File: src/rtl/hazard_scoreboard.sv
// D-stage hazard scoreboard: tracks in-flight writers with Tnew countdowns,
// picks the youngest forwarding source per operand and raises stall on Tuse/Tnew or MDU conflicts.
module hazard_scoreboard #(
    parameter int AW      = 5,
    parameter int DEPTH   = 3,
    parameter int TMAX    = 3,
    parameter int TW      = $clog2(TMAX + 1),
    parameter int SW      = $clog2(DEPTH + 1),
    parameter int MDU_LAT = 5
) (
    input  logic          clk,
    input  logic          reset,
    input  logic          d_valid,
    input  logic [AW-1:0] d_a1,
    input  logic [AW-1:0] d_a2,
    input  logic          d_use1,
    input  logic          d_use2,
    input  logic [TW-1:0] d_tuse1,
    input  logic [TW-1:0] d_tuse2,
    input  logic [AW-1:0] d_a3,
    input  logic [TW-1:0] d_tnew,
    input  logic          d_mdu_start,
    input  logic          d_mdu_use,
    input  logic          flush,
    output logic          stall,
    output logic [SW-1:0] fwd_sel1,
    output logic [SW-1:0] fwd_sel2,
    output logic          fwd_rdy1,
    output logic          fwd_rdy2,
    output logic          mdu_busy
);

    typedef struct packed {
        logic [SW-1:0] sel;
        logic          rdy;
        logic          haz;
    } match_t;

    // Entry k mirrors pipeline stage k (1 = E).
    logic [DEPTH:1]         ent_vld;
    logic [DEPTH:1][AW-1:0] ent_a3;
    logic [DEPTH:1][TW-1:0] ent_tnew;
    logic [7:0]             mdu_cnt;
    logic                   issue;
    match_t                 m1;
    match_t                 m2;

    function automatic logic [TW-1:0] tnew_dec(input logic [TW-1:0] t);
        return (t == '0) ? '0 : t - TW'(1);
    endfunction

    // The first hit in stage order is the youngest writer and shadows older ones.
    function automatic match_t scan(
        input logic                   use_op,
        input logic [AW-1:0]          a,
        input logic [TW-1:0]          tuse,
        input logic [DEPTH:1]         vld,
        input logic [DEPTH:1][AW-1:0] a3,
        input logic [DEPTH:1][TW-1:0] tnew
    );
        match_t m;
        logic   found;
        m     = '0;
        found = 1'b0;
        if (use_op && (a != '0)) begin
            for (int k = 1; k <= DEPTH; k++) begin
                if (!found && vld[k] && (a3[k] == a)) begin
                    found = 1'b1;
                    m.sel = SW'(k);
                    m.rdy = (tnew[k] == '0);
                    m.haz = (tnew[k] > tuse);
                end
            end
        end
        return m;
    endfunction

    assign m1       = scan(d_use1, d_a1, d_tuse1, ent_vld, ent_a3, ent_tnew);
    assign m2       = scan(d_use2, d_a2, d_tuse2, ent_vld, ent_a3, ent_tnew);
    assign fwd_sel1 = m1.sel;
    assign fwd_rdy1 = m1.rdy;
    assign fwd_sel2 = m2.sel;
    assign fwd_rdy2 = m2.rdy;
    assign mdu_busy = (mdu_cnt != 8'd0);
    assign stall    = d_valid & (m1.haz | m2.haz | (d_mdu_use & mdu_busy));
    assign issue    = d_valid & ~stall & ~flush;

    always_ff @(posedge clk or negedge reset) begin
        if (!reset) begin
            ent_vld  <= '0;
            ent_a3   <= '0;
            ent_tnew <= '0;
        end else if (flush) begin
            ent_vld  <= '0;
            ent_a3   <= '0;
            ent_tnew <= '0;
        end else begin
            ent_vld[1]  <= issue && (d_a3 != '0);
            ent_a3[1]   <= issue ? d_a3 : '0;
            ent_tnew[1] <= issue ? d_tnew : '0;
            for (int k = 2; k <= DEPTH; k++) begin
                ent_vld[k]  <= ent_vld[k-1];
                ent_a3[k]   <= ent_a3[k-1];
                ent_tnew[k] <= tnew_dec(ent_tnew[k-1]);
            end
        end
    end

    // MDU occupancy keeps counting through flushes.
    always_ff @(posedge clk or negedge reset) begin
        if (!reset) begin
            mdu_cnt <= 8'd0;
        end else if (issue && d_mdu_start) begin
            mdu_cnt <= 8'(MDU_LAT);
        end else if (mdu_cnt != 8'd0) begin
            mdu_cnt <= mdu_cnt - 8'd1;
        end
    end

endmodule
File: config.mk
export PLATFORM = asap7
export DESIGN_NAME = hazard_scoreboard
export DESIGN_NICKNAME = d
export VERILOG_FILES = /design/src/rtl/hazard_scoreboard.sv
export SDC_FILE = /design/constraint.sdc
export NUM_CORES = 1
export LEC_CHECK = 0
export ABC_CLOCK_PERIOD_IN_PS = 268
export BUFFER_PORTS_ARGS = -buffer_cell BUFx2_ASAP7_75t_R
export CORE_MARGIN = 1.5
export CORE_UTILIZATION = 50
export CORNER = BC
export DETAILED_ROUTE_END_ITERATION = 8
export HOLD_SLACK_MARGIN = 3.0
export PLACE_DENSITY = 0.73
export SETUP_SLACK_MARGIN = 20.0
export SYNTH_ARGS = -nofsm -noshare
export SYNTH_HDL_FRONTEND = slang
export SYNTH_SLANG_ARGS = --single-unit
export TNS_END_PERCENT = 50
File: constraint.sdc
# times in ps, capacitances in fF
create_clock -name clk -period 268 [get_ports clk]
set_clock_uncertainty 5 [all_clocks]
set_input_delay 26.8 -clock clk [delete_from_list [all_inputs] [get_ports clk]]
set_output_delay 26.8 -clock clk [all_outputs]
set_load 2 [all_outputs]
# Word-level counts from Yosys, hierarchy flattened
# Cells that the tools add are included.
# W data, S select, Z words.
[totals]
reg_bits = 32
output_inout_bits = 8
mem_count = 0
romBits = 0
latch_bits = 0
inputBits = 29
ramBits = 0
wordCells = 82
[classes]
addsub = 3
n_bitwise = 8
mul = 0
div_mod_pow = 0
eq_ne = 6
shift = 0
reduce_logical = 26
order_cmp = 6
n_mux = 25
[ops]
columns = ["cell", "count"]
rows = [
  ["$eq A5 B5 Y1", 6],
  ["$mux W4", 6],
  ["$mux W8", 2],
  ["$mux W15", 1],
  ["$reduce_bool A5 Y1", 3],
  ["$logic_and A1 B1 Y1", 14],
  ["$gt A2 B2 Y1", 6],
  ["$mux W3", 3],
  ["$mux W1", 8],
  ["$reduce_bool A8 Y1", 1],
  ["$sub A8 B1 Y8 const B", 1],
  ["$logic_not A2 Y1", 3],
  ["$mux W2", 3],
  ["$mux W6", 1],
  ["$mux W5", 1],
  ["$and A1 B1 Y1", 4],
  ["$logic_not A1 Y1", 4],
  ["$sub A2 B1 Y2 const B", 2],
  ["$not A1 Y1", 2],
  ["$or A1 B1 Y1", 2],
  ["$reduce_bool A2 Y1", 1],
]

# Logic depth before layout (Yosys ltp)
# Gate-level depths: netlist (run 1).
[logic_depth]
ltp_word = 22
ltp_mapped = 7
mapped_depth_nobuf = 6

# Worst setup path after synthesis (run 1)
# Ideal clock, no wire load.
[synth_timing]
kind = "register to register"
from = "reg ent_a3[2] in the netlist's numbering"
to = "reg ent_a3[0] in the netlist's numbering"
path_buffers = 1
slack_ps = 43.9
setup_time_ps = 14.9
t_arrival_ps = 204.2
synth_period_minus_slack_ps = 224.1
path_stages_with_launch = 8
required_time_ps = 248.1
cell_sequence = "DFFASRHQNx1 -> XNOR2x1 -> OR4x1 -> OR3x1 -> OA21x2 -> AOI22x1 -> BUFx6f -> AND4x2"
[synth_via]
elab_chain_len = 22
elab_cells_between_ends = 40
cone_classes = "eq/ne: 2; mux: 18; bitwise: 6; reduce/logical: 14"
[synth_lines]
columns = ["item", "line_no", "rtl"]
rows = [
  ["start, declared", "41", "logic [DEPTH:1][AW-1:0] ent_a3;"],
  ["start signal, assigned by index", "103", "ent_a3[k] <= ent_a3[k-1];"],
  ["$eq A5 B5 Y1", "67", "if (!found && vld[k] && (a3[k] == a)) begin"],
  ["$logic_and A1 B1 Y1", "67", ""],
  ["$mux W1", "67", ""],
  ["$mux W1", "65", "if (use_op && (a != '0)) begin"],
  ["$logic_not A1 Y1", "67", ""],
  ["$logic_and A1 B1 Y1 (2 in a row)", "67", ""],
  ["$mux W1", "67", ""],
  ["$mux W1", "65", ""],
  ["(+3 left out)", "n/a", ""],
  ["$mux W4", "67", ""],
  ["$mux W4", "65", ""],
  ["$or A1 B1 Y1 * (2 in a row)", "85", "assign stall = d_valid & (m1.haz | m2.haz | (d_mdu_use & mdu_busy));"],
  ["$and A1 B1 Y1 *", "85", ""],
  ["$not A1 Y1 *", "86", "assign issue = d_valid & ~stall & ~flush;"],
  ["$and A1 B1 Y1 * (2 in a row)", "86", ""],
  ["$mux W5 *", "99", "ent_a3[1] <= issue ? d_a3 : '0;"],
  ["$mux W15 *", "93", "end else if (flush) begin"],
]
# Mark *: on every way between the ends. The rest lies on a longest branch, timed or not. The select of a mux whose other input is x is not followed.
# A chain may end at the register's enable or synchronous reset.

# Final worst setup path (run 1)
[layout_timing]
from = "reg ent_a3[1] in the netlist's numbering"
to = "out stall"
[layout_via]
elab_chain_len = 17
elab_cells_between_ends = 35
cone_classes = "eq/ne: 2; mux: 16; bitwise: 3; reduce/logical: 14"
[layout_lines]
columns = ["item", "line_no", "rtl"]
rows = [
  ["$eq A5 B5 Y1", "67", ""],
  ["$logic_and A1 B1 Y1", "67", ""],
  ["$mux W1", "67", ""],
  ["$mux W1", "65", ""],
  ["$logic_not A1 Y1", "67", ""],
  ["$logic_and A1 B1 Y1 (2 in a row)", "67", ""],
  ["$mux W1", "67", ""],
  ["$mux W1", "65", ""],
  ["$logic_not A1 Y1", "67", ""],
  ["$logic_and A1 B1 Y1 (2 in a row)", "67", ""],
  ["$mux W4", "67", ""],
  ["$mux W4", "65", ""],
  ["$or A1 B1 Y1 * (2 in a row)", "85", ""],
  ["$and A1 B1 Y1 *", "85", ""],
  ["end, declared", "25", "output logic stall,"],
]
# Marks and branches as above.

==> impl_results.md, run 1 <==
- Outcome: completed
- Register bit total from synthesis: 32
- Cts bufs inserted: 5
- Tmin final: 265 ps
- Crit. End Element: output pin
- Nets@finish: 318
- Dpl hpwl: 467 um
- DRC viols: 0
- Cell with the most instances after synthesis: DFFASRHQNx1
- Core box area: between 50 and 60 um2
- Share of layout cells above drive strength 1: 0.433
- Final core occ: 0.651
- Crit Path Category: reg -> out
- Via/cell ratio: slightly above 6
- Synth-to-layout area growth: 25.9%
- CTS tree: built
- Buf/Inv on CP: 1
- Crit path to: stall
- Antenna diode count: 0
- Count of different cell masters after synthesis: 33
- Startpoint types: flop
- Crit-path slowest cell: DFFASRHQNx1
- CP startpoint: ent_a3[1]
- Die Span X: between 10 and 15 um
- Fillers: 323
- Reg2Reg Capture Point: ent_a3[0]
- Post-synth ARST share: 1.00
- GPL Wtd Cong: 0.569
- Worst-skew pair later-pin latency: 37 ps
- Longest Clk Path Bufs: 2
- Leakage: 20.7 nW
- Worst reg-to-reg setup slack: 29 ps
- Via count: between 2000 and 2500
- Fmax: about 3800 MHz
- PD cells: 12100 mW/mm2
- Worst slack on hold paths: 5.98 ps
- Worst Path Required: 236 ps
- Syn avg cell area: 0.154 um2
- CP Max Fanout: 3
- Total grt overflow: 0
- H-tree Lvls: 2
- CP peak stage delay: between 50 and 60 ps
- Die area: 117 um2
- Final WL: 602 um
- Synth Instances: between 150 and 200
- Cells along the critical path: XNOR2x1 -> OR4x1 -> OR3x1 -> OA21x2 -> AOI22x1 -> AOI21x1 -> BUFx3
- RSZ-0062 raised after global routing: true
- First-pass GRT wire length: a little under 1000 um
- Max_slew headroom: 0.672
- Synth top cells by count: DFFASRHQNx1, XOR2x2, INVx1, NOR2x1, OA21x2
- Worst Hold Class: in -> reg
- Vias in the first global route: slightly above 2000
- DR pass1 iterations: 4
- Worst Tran Pin Value: 105 ps
- Root Driver: BUFx2
- Sink Count: 32
- Commonest register cell after synthesis: DFFASRHQNx1
- Initial Util: 0.517
- Ports: 37
- Top area cells in the synthesized netlist: DFFASRHQNx1, XOR2x2, OA21x2
- Pin count of the biggest net entering global routing: 33
- Synth Cell Area: 30.4 um2
- Synth top area share: 0.399
- Reg-to-reg startpoint: ent_a3[1]
- Die Y: between 10 and 15 um
- Final worst path period share: 0.987
- Final setup viols: 0
- Synth area leader: DFFASRHQNx1
- MaxCap Viol Count: 0
- Num rows: 28
- CP Depth: 7
- Synth warn: 1
- Fin. max-slew vios: 0
- Worst vdd ir: 3130 uV
- Clk slew on worst S/H paths: 19 ps
- R2R cell count: 7
- GRT Total Usage: 0.0659
- Number of I/O port buffers: 36
- Post-route ant nets: 0
- Post-synthesis sequential area ratio: 0.399
- WL per Instance: ~1.7 um
- CP arrival: 233 ps
- Largest delay share family, worst path: simple AND/OR/NAND/NOR gates
- First-iteration detailed-routing DRC count: 37
- Final Hold Fails: 0
[routing by layer]
| layer | wire [um] | track usage |
|---|---|---|
| M7 | 0 | 0 |
| M2 | 209 | 0.142 |
| M3 | 299 | 0.134 |
| M5 | 28 | 0.0271 |
| M6 | 0 | 0 |
| M4 | 64 | 0.0181 |
[placed cells by master, fill, tap and decap left out, types with 3 or more instances in the layout]
cell type and n:
AND2x2 6, BUFx2 47, XNOR2x2 4, TIEHIx1 32
AND4x2 5, BUFx3 17, DFFASRHQNx1 32, AND3x1 6
NOR2x1 15, AO21x1 9, OR3x1 9, OA21x2 15
AOI21x1 7, INVx1 15, XOR2x2 17, OA211x2 5
NAND2x1 3, OR4x1 4, XNOR2x1 8, AND4x1 12
[through the flow]
step	instances	setup WS [ps]	area, um2	TNS (ps)	power [mW]
CTS	337	1.70	37.5	0	0.460
finish	345	3.42	38.2	0	0.461
detailed placement	315	20.0	35.5	0	0.340
floorplan	228	43.9	31.7	0	0.310
global placement	315	23.8	35.5	0	0.338
global route	345	-4.53	38.2	-4.55	0.477
[registers in the layout (all words and copies together) (netlist names)]
name / flops
ent_a3: 15
ent_tnew: 6
ent_vld: 3
mdu_cnt: 8
[where the power goes]
part	internal, mW	total, mW	switching, mW
clock	0.0585	0.118	0.0590
sequential	0.151	0.176	0.0245
combinational	0.0982	0.168	0.0700
[cells by family after synthesis]
family,count (synthesis),synth area share
compound gates,44,0.167
flops,32,0.399
other cells,1,0.00144
xor+xnor,29,0.157
simple gates,69,0.230
fa+ha+maj,2,0.00864
buf+inv,20,0.0365
[what timing repair did]
| item | in CTS | in global routing |
|---|---|---|
| hold endpoints to repair | 30 | 0 |
| setup buffers | 5 | 8 |
| resized for setup | 3 | 2 |
| pin swaps | 5 | 5 |
| hold buffers | 10 | 0 |
| setup endpoints to repair | 5 | 7 |
[area by class of cell]
cell class                      count  area, um2  share of cell area
Clock buffer                        7      0.714              0.0187
Inverter                           15      0.656              0.0172
Multi-Input combinational cell    144       17.2               0.449
Sequential cell                    32       12.1               0.317
Tap cell                           56       1.63              0.0427
Tie cell                           32       1.40              0.0366
Timing Repair Buffer               59       4.55               0.119
[worst register-to-register path: stages (launching register included)]
cell and delay, ps:
DFFASRHQNx1 57, XNOR2x1 23, OR4x1 30, OR3x1 27, OA21x2 20, AOI22x1 15, BUFx3 23, AND4x2 28
[how the worst min path moves through the flow]
stage | to | depth (start not counted) | start | slack [ps]
2_1_floorplan | ent_a3[0] | 0 | reset | 5
3_3_place_gp | ent_tnew[0] | 2 | d_tnew[0] | 33
3_5_place_dp | ent_tnew[0] | 2 | d_tnew[0] | 33
4_1_cts | ent_a3[3] | 3 | d_a3[3] | 4
5_1_grt | ent_a3[4] | 3 | d_a3[4] | 3
6_report | ent_a3[1] | 3 | d_a3[1] | 6
Note: power is estimated with default switching activity, not from simulation.
==> run 2, diff against run 1 <==
--- a/config.mk
+++ b/config.mk
@@ -10,6 +10,8 @@
 export CORE_MARGIN = 1.5
 export CORE_UTILIZATION = 50
 export CORNER = BC
+export CTS_BUF_LIST = BUFx16f_ASAP7_75t_R
+export CTS_CLUSTER_SIZE = 24
 export DETAILED_ROUTE_END_ITERATION = 8
 export HOLD_SLACK_MARGIN = 3.0
 export PLACE_DENSITY = 0.73
==> run 2 against run 1 <==
  * Design area is 1.0% higher
  * Cell count is 2.0% lower
  * Critical path type unchanged
  * Non-clock buffer count decreased by 7
  * Flip-flop and latch count is the same
  * Setup slack improved by 8.8 ps
  * Highest routed layer unchanged
  * Count of clock-buffer cells in the layout fell by 2
==> impl_results.md, run 2 (synthesized netlist as in run 1, its figures left out) <==
- Outcome: completed
- Fmax: 3910 MHz (+3.4%)
- Nets@finish: 311 (-2.2%)
- DRC viols: 0 (unchanged)
- Max reg flops: 15 (unchanged)
- WL per Instance: 1.79 um (+2.6%)
- Leakage: 21.0 nW (+1.7%)
- Cell area after layout: 38.6 um2 (+1.0%)
- RSZ-0062 raised after global routing: true
- Vias in the first global route: 2067 (-0.24%)
- Power share of the clock group: 0.421 (+0.166)
- First-pass GRT wire length: 963 um (+0.10%)
- Commonest non-fill, non-tap cell in the layout: BUFx2
- Clk slew on worst S/H paths: 8 ps (-12 ps)
- Worst Hold Class: in -> async
- CP Max Fanout: 4 (+1)
- GRT Total Usage: 0.0664 (+0.000499)
- Cell internal pwr: 422 uW (+37%)
- Dpl hpwl: 467 um (unchanged)
- Worst Path Required: 236 ps (about the same)
- Via count: 2193 (+3.0%)
- Worst vdd ir: 5230 uV (+67%)
- Initial Util: 0.517 (unchanged)
- Worst-skew pair later-pin latency: 31 ps (-6 ps)
- CP arrival: 224 ps (-9 ps)
- Final core occ: 0.657 (+0.00670)
- Post-route ant nets: 0 (unchanged)
- Crit. End Element: output pin
- Power share of the sequential group: 0.300 (-0.081)
- Switching power: 173 uW (+12%)
- Root Driver: BUFx16f
- Most frequent CP cell: AND4x1
- Die area: 117 um2 (unchanged)
- CP peak stage delay: 50 ps (-6 ps)
- Final Power: 594 uW (+29%)
- Final setup viols: 0 (unchanged)
- Pin count of the biggest net entering global routing: 33 (unchanged)
- Number of I/O port buffers: 36 (unchanged)
- Die Span X: 10.8 um (unchanged)
- Fin. max-slew vios: 0 (unchanged)
- Crit Path Category: reg -> out
- Logic pwr share: 0.280 (-0.085)
- PD cells: 15400 mW/mm2 (+28%)
- Area of the multi-input gates: 17.2 um2 (unchanged)
- Tmin final: 256 ps (-8.80 ps)
- Final WL: 605 um (+0.50%)
- Reg-to-reg startpoint: ent_a3[1]
- Synth-to-layout area growth: 27.2%
- Share of layout cells above drive strength 1: 0.418 (-0.0141)
- Switching Fraction: 0.290 (-0.0423)
- Worst Tran Pin Value: 107 ps (+1.89 ps)
- Top flop regs: ent_a3: 15 flops, mdu_cnt: 8 flops, ent_tnew: 6 flops
- Total grt overflow: 0 (unchanged)
- FF/Latch Area: 12.1 um2 (unchanged)
- GPL Wtd Cong: 0.569 (unchanged)
- Die Y: 10.8 um (unchanged)
- H-tree Lvls: 2 (unchanged)
- Sink Count: 32 (unchanged)
- Cells along the critical path: XOR2x2 -> AND4x1 -> NAND2x1 -> AND4x1 -> AO21x1 -> OA211x2 -> BUFx2
- Final worst path period share: 0.954 (-0.0329)
- Startpoint types: flop
- Final Hold Fails: 0 (unchanged)
- Via/cell ratio: 6.49 (+5.1%)
- Max_slew headroom: 0.666 (-0.00590)
- Core box area: 58.8 um2 (unchanged)
- Ports: 37 (unchanged)
- Most frequent cells in the layout: BUFx2, DFFASRHQNx1, TIEHIx1, XOR2x2
- Num rows: 28 (unchanged)
- DR pass1 iterations: 4 (unchanged)
- CTS tree: built
- Antenna diode count: 0 (unchanged)
- Cts bufs inserted: 5 (unchanged)
- Crit-path slowest cell: DFFASRHQNx1
- MaxCap Viol Count: 0 (unchanged)
- Fillers: 317 (-1.9%)
- Placed inst area: 35.5 um2 (unchanged)
- Biggest register: ent_a3
- Longest Clk Path Bufs: 2 (unchanged)
- First-iteration detailed-routing DRC count: 50 (+35%)
- Setup TNS: 0 ps (unchanged)
- CP startpoint: ent_a3[7]
==> run 2: changes by cell type in the layout (fill, tap and decap cells not counted), sizes merged <==
cell,change
BUF,-9
INV,+2
==> run 2: worst paths after layout <==
path                            slack [ps]  cells after the start          end
worst max-delay path                    12                      7     fwd_rdy2
worst min-delay path                     5                      1   mdu_cnt[5]
worst max register to register          31                      7    ent_a3[0]
worst min register to register          38                      1   ent_vld[3]
max in group asynchronous              228                      1  ent_tnew[5]
min in group clk                        13                      3  ent_tnew[0]
==> run 2: timing repair <==
| action | CTS | global route |
|---|---|---|
| pin swaps | 5 | 2 |
| resized for setup | 2 | 0 |
| hold buffers | 7 | 0 |
| setup endpoints to repair | 3 | 3 |
| endpoints found under the hold margin | 7 | 0 |
| setup buffers | 6 | 3 |
==> run 2: worst max-delay path: cells and delay by family, from the launching register on <==
kind,cells,cell delay [ps]
AOI/OAI and AO/OA,2,36
xor gates and xnor gates,1,30
buffers and inverters,1,16
DFF,1,50
and+or+nand+nor,3,59
==> run 2: layer usage <==
| metal | routed length, um | track usage | vias to the layer above |
|---|---|---|---|
| M1 | - | - | 822 |
| M2 | 222 | 0.143 | 1203 |
| M3 | 302 | 0.133 | 137 |
| M4 | 50 | 0.0195 | 31 |
| M5 | 29 | 0.0275 | 0 |
| M6 | 0 | 0 | 0 |
| M7 | 0 | 0 | - |
==> run 2: power by group through the flow <==
stage          clock, mW  combinational, mW  sequential, mW
3_5_place_dp           0              0.160           0.180
4_1_cts            0.251              0.165           0.178
3_3_place_gp           0              0.158           0.179
6_report           0.250              0.166           0.178
2_1_floorplan          0              0.134           0.177
5_1_grt            0.259              0.173           0.180
==> run 2: area by class of cell <==
cell class	instances	share of cell area
multi-input combinational	144	0.444
sequential	32	0.314
timing repair buffer	52	0.102
tap	56	0.0423
clock buffer	5	0.0415
tie	32	0.0362
inverter	15	0.0170
clock inverter	2	0.00302
==> run 2: metrics by stage <==
step	cells	setup WS (ps)	hold WS, ps
finish	338	12.2	5.15
global route	338	5.83	6.74
CTS	335	11.2	8.94
detailed placement	315	20.0	32.7
global placement	315	23.8	32.5
floorplan	228	43.9	4.90
==> run 3, diff against run 2 <==
--- a/config.mk
+++ b/config.mk
@@ -6,15 +6,15 @@
 export NUM_CORES = 1
 export LEC_CHECK = 0
 export ABC_CLOCK_PERIOD_IN_PS = 268
-export BUFFER_PORTS_ARGS = -buffer_cell BUFx2_ASAP7_75t_R
 export CORE_MARGIN = 1.5
 export CORE_UTILIZATION = 50
 export CORNER = BC
 export CTS_BUF_LIST = BUFx16f_ASAP7_75t_R
 export CTS_CLUSTER_SIZE = 24
 export DETAILED_ROUTE_END_ITERATION = 8
+export DONT_BUFFER_PORTS = 1
 export HOLD_SLACK_MARGIN = 3.0
-export PLACE_DENSITY = 0.73
+export PLACE_DENSITY = 0.68
 export SETUP_SLACK_MARGIN = 20.0
 export SYNTH_ARGS = -nofsm -noshare
 export SYNTH_HDL_FRONTEND = slang
==> run 3 against run 2 <==
  * Count of clock-buffer cells in the layout unchanged
  * Maximum frequency increased by 4.1%
  * Critical path depth decreased by 1
  * Clock power increased by 5%
  * Largest cell class unchanged
==> impl_results.md, run 3 (synthesized netlist as in run 1, its figures left out) <==
- Outcome: completed
- Final Hold Fails: 0 (unchanged)
- Worst-skew pair later-pin latency: 32 ps (about the same)
- Switching power: 173 uW (about the same)
- HP Start: d_mdu_start
- Crit. End Element: output pin
- CTS tree: built
- Core box area: 58.8 um2 (unchanged)
- Pin count of the biggest net entering global routing: 33 (unchanged)
- Startpoint types: flop
- Ports: 37 (unchanged)
- Total grt overflow: 0 (unchanged)
- DR pass1 iterations: 4 (unchanged)
- Cell internal pwr: 421 uW (-0.12%)
- Post-Place Cells: 279 (-11%)
- Vias in the first global route: 1915 (-7.4%)
- Tmin final: 246 ps (-10.1 ps)
- Nets@finish: 284 (-8.7%)
- First-pass GRT wire length: 972 um (+0.93%)
- Logic pwr share: 0.257 (-0.023)
- H-tree Lvls: 2 (unchanged)
- Longest Clk Path Bufs: 2 (unchanged)
- Cts bufs inserted: 5 (unchanged)
- Via count: 2029 (-7.5%)
- Dpl hpwl: 472 um (+1.1%)
- Crit Path Category: reg -> out
- Routed M3 length: 293 um (-3.0%)
- Worst Path Required: 236 ps (about the same)
- Biggest register: ent_a3
- CP arrival: 214 ps (-10 ps)
- Worst slack on hold paths: 6.06 ps (+0.907 ps)
- M4 WL post-DR: 80 um (+60%)
- Die Span X: 10.8 um (unchanged)
- Fin. max-slew vios: 0 (unchanged)
- Final setup viols: 0 (unchanged)
- MaxCap Viol Count: 0 (unchanged)
- Top flop regs: ent_a3: 15 flops, mdu_cnt: 8 flops, ent_tnew: 6 flops
- Setup TNS: 0 ps (unchanged)
- Final WL: 613 um (+1.3%)
- Max reg flops: 15 (unchanged)
- Clk slew on worst S/H paths: 9 ps (about the same)
- Worst Hold Class: in -> reg
- Sink Count: 32 (unchanged)
- CP Max Fanout: 4 (unchanged)
- Die Y: 10.8 um (unchanged)
- Max_slew headroom: 0.662 (-0.00472)
- GRT Total Usage: 0.0691 (+0.00264)
- Post-route ant nets: 0 (unchanged)
- Worst Tran Pin Value: 108 ps (+1.51 ps)
- Most frequent cells in the layout: DFFASRHQNx1, TIEHIx1, XOR2x2, BUFx2
- Initial Util: 0.517 (unchanged)
- DRC viols: 0 (unchanged)
- PD cells: 16100 mW/mm2 (+4.9%)
- Share of layout cells above drive strength 1: 0.359 (-0.0591)
- CP startpoint: ent_a3[6]
- Switching Fraction: 0.291 (+0.000308)
- Antenna diode count: 0 (unchanged)
- Synth-to-layout area growth: 21.2%
- Leakage: 19.6 nW (-7.0%)
- First-iteration detailed-routing DRC count: 82 (+64%)
- Post-route insts no fill: 312 (-7.7%)
- Worst vdd ir: 5010 uV (-4.4%)
- Root Driver: BUFx16f
- Number of I/O port buffers: 0 (-100%)
- RSZ-0062 raised after global routing: true
- Power share of the clock group: 0.442 (+0.021)
- Final worst path period share: 0.917 (-0.0377)
- Die area: 117 um2 (unchanged)
- Via/cell ratio: 6.50 (+0.23%)
- DRT M2 WL: 196 um (-12%)
- Power share of the sequential group: 0.300 (about the same)
- Reg-to-reg startpoint: ent_a3[0]
- GPL Wtd Cong: 0.583 (+2.4%)
- Fmax: 4070 MHz (+4.1%)
- Num rows: 28 (unchanged)
- WL per Instance: 1.96 um (+9.8%)
-- run 3: cell types whose count changed in the layout (fill, tap and decap cells not counted), sizes merged --
cell	change
BUF	-27
INV	+1
-- run 3: layer usage --
layer / share of wire / track usage / vias to the layer above
M2: 0.32 / 0.144 / 1097
M7: 0 / 0 / -
M5: 0.069 / 0.0330 / 0
M3: 0.48 / 0.133 / 138
M4: 0.13 / 0.0283 / 27
M1: - / - / 767
M6: 0 / 0 / 0
-- run 3: what timing repair did --
| action | 4_1_cts | 5_1_grt |
|---|---|---|
| resized for setup | 1 | 0 |
| setup buffers | 1 | 7 |
| hold endpoints to repair | 55 | 2 |
| hold buffers | 16 | 1 |
| pin swaps | 3 | 3 |
| endpoints found under the setup margin | 2 | 3 |
-- run 3: power by group through the flow --
stage	registers [mW]	clock network, mW	logic (mW)
after floorplan	0.177	0	0.134
after global placement	0.180	0	0.135
after detailed placement	0.180	0	0.136
after CTS	0.178	0.264	0.147
after global routing	0.180	0.271	0.160
final	0.178	0.263	0.153
-- run 3: layout make-up --
class / count / area [um2]
clock inverters: 3 / 0.233
clock buffers: 5 / 1.60
inverters: 15 / 0.656
well taps: 56 / 1.63
fillers: 329 / 22.0
flip-flops and latches: 32 / 12.1
multi-input cells: 144 / 17.2
tie cells: 32 / 1.40
repair buffers: 25 / 2.00
-- run 3: worst max-delay path, cell delays in order (launching register included) --
cell and delay (ps):
DFFASRHQNx1 51, XOR2x2 29, AND4x1 29, NAND3x1 15, AND4x1 17, AO21x1 16, OA211x2 25
-- run 3: stage by stage --
stage | instance area, um2 | utilization | setup slack [ps] | power [mW]
after floorplan | 31.7 | - | 43.9 | 0.310
after global placement | 32.9 | 0.560 | 31.0 | 0.315
after detailed placement | 32.9 | 0.560 | 29.6 | 0.315
after CTS | 36.1 | 0.614 | 20.2 | 0.590
after global routing | 36.8 | 0.626 | 17.9 | 0.611
final | 36.8 | 0.626 | 22.3 | 0.594
-- run 3: final timing paths --
check | to | slack [ps] | cells past startpoint
max reg2reg | ent_a3[2] | 30 | 7
min reg2reg | ent_vld[3] | 38 | 1
min in group asynchronous | ent_a3[11] | 6 | 1
max in group asynchronous | ent_tnew[1] | 226 | 1
max | fwd_rdy1 | 22 | 6
min | mdu_cnt[1] | 6 | 2
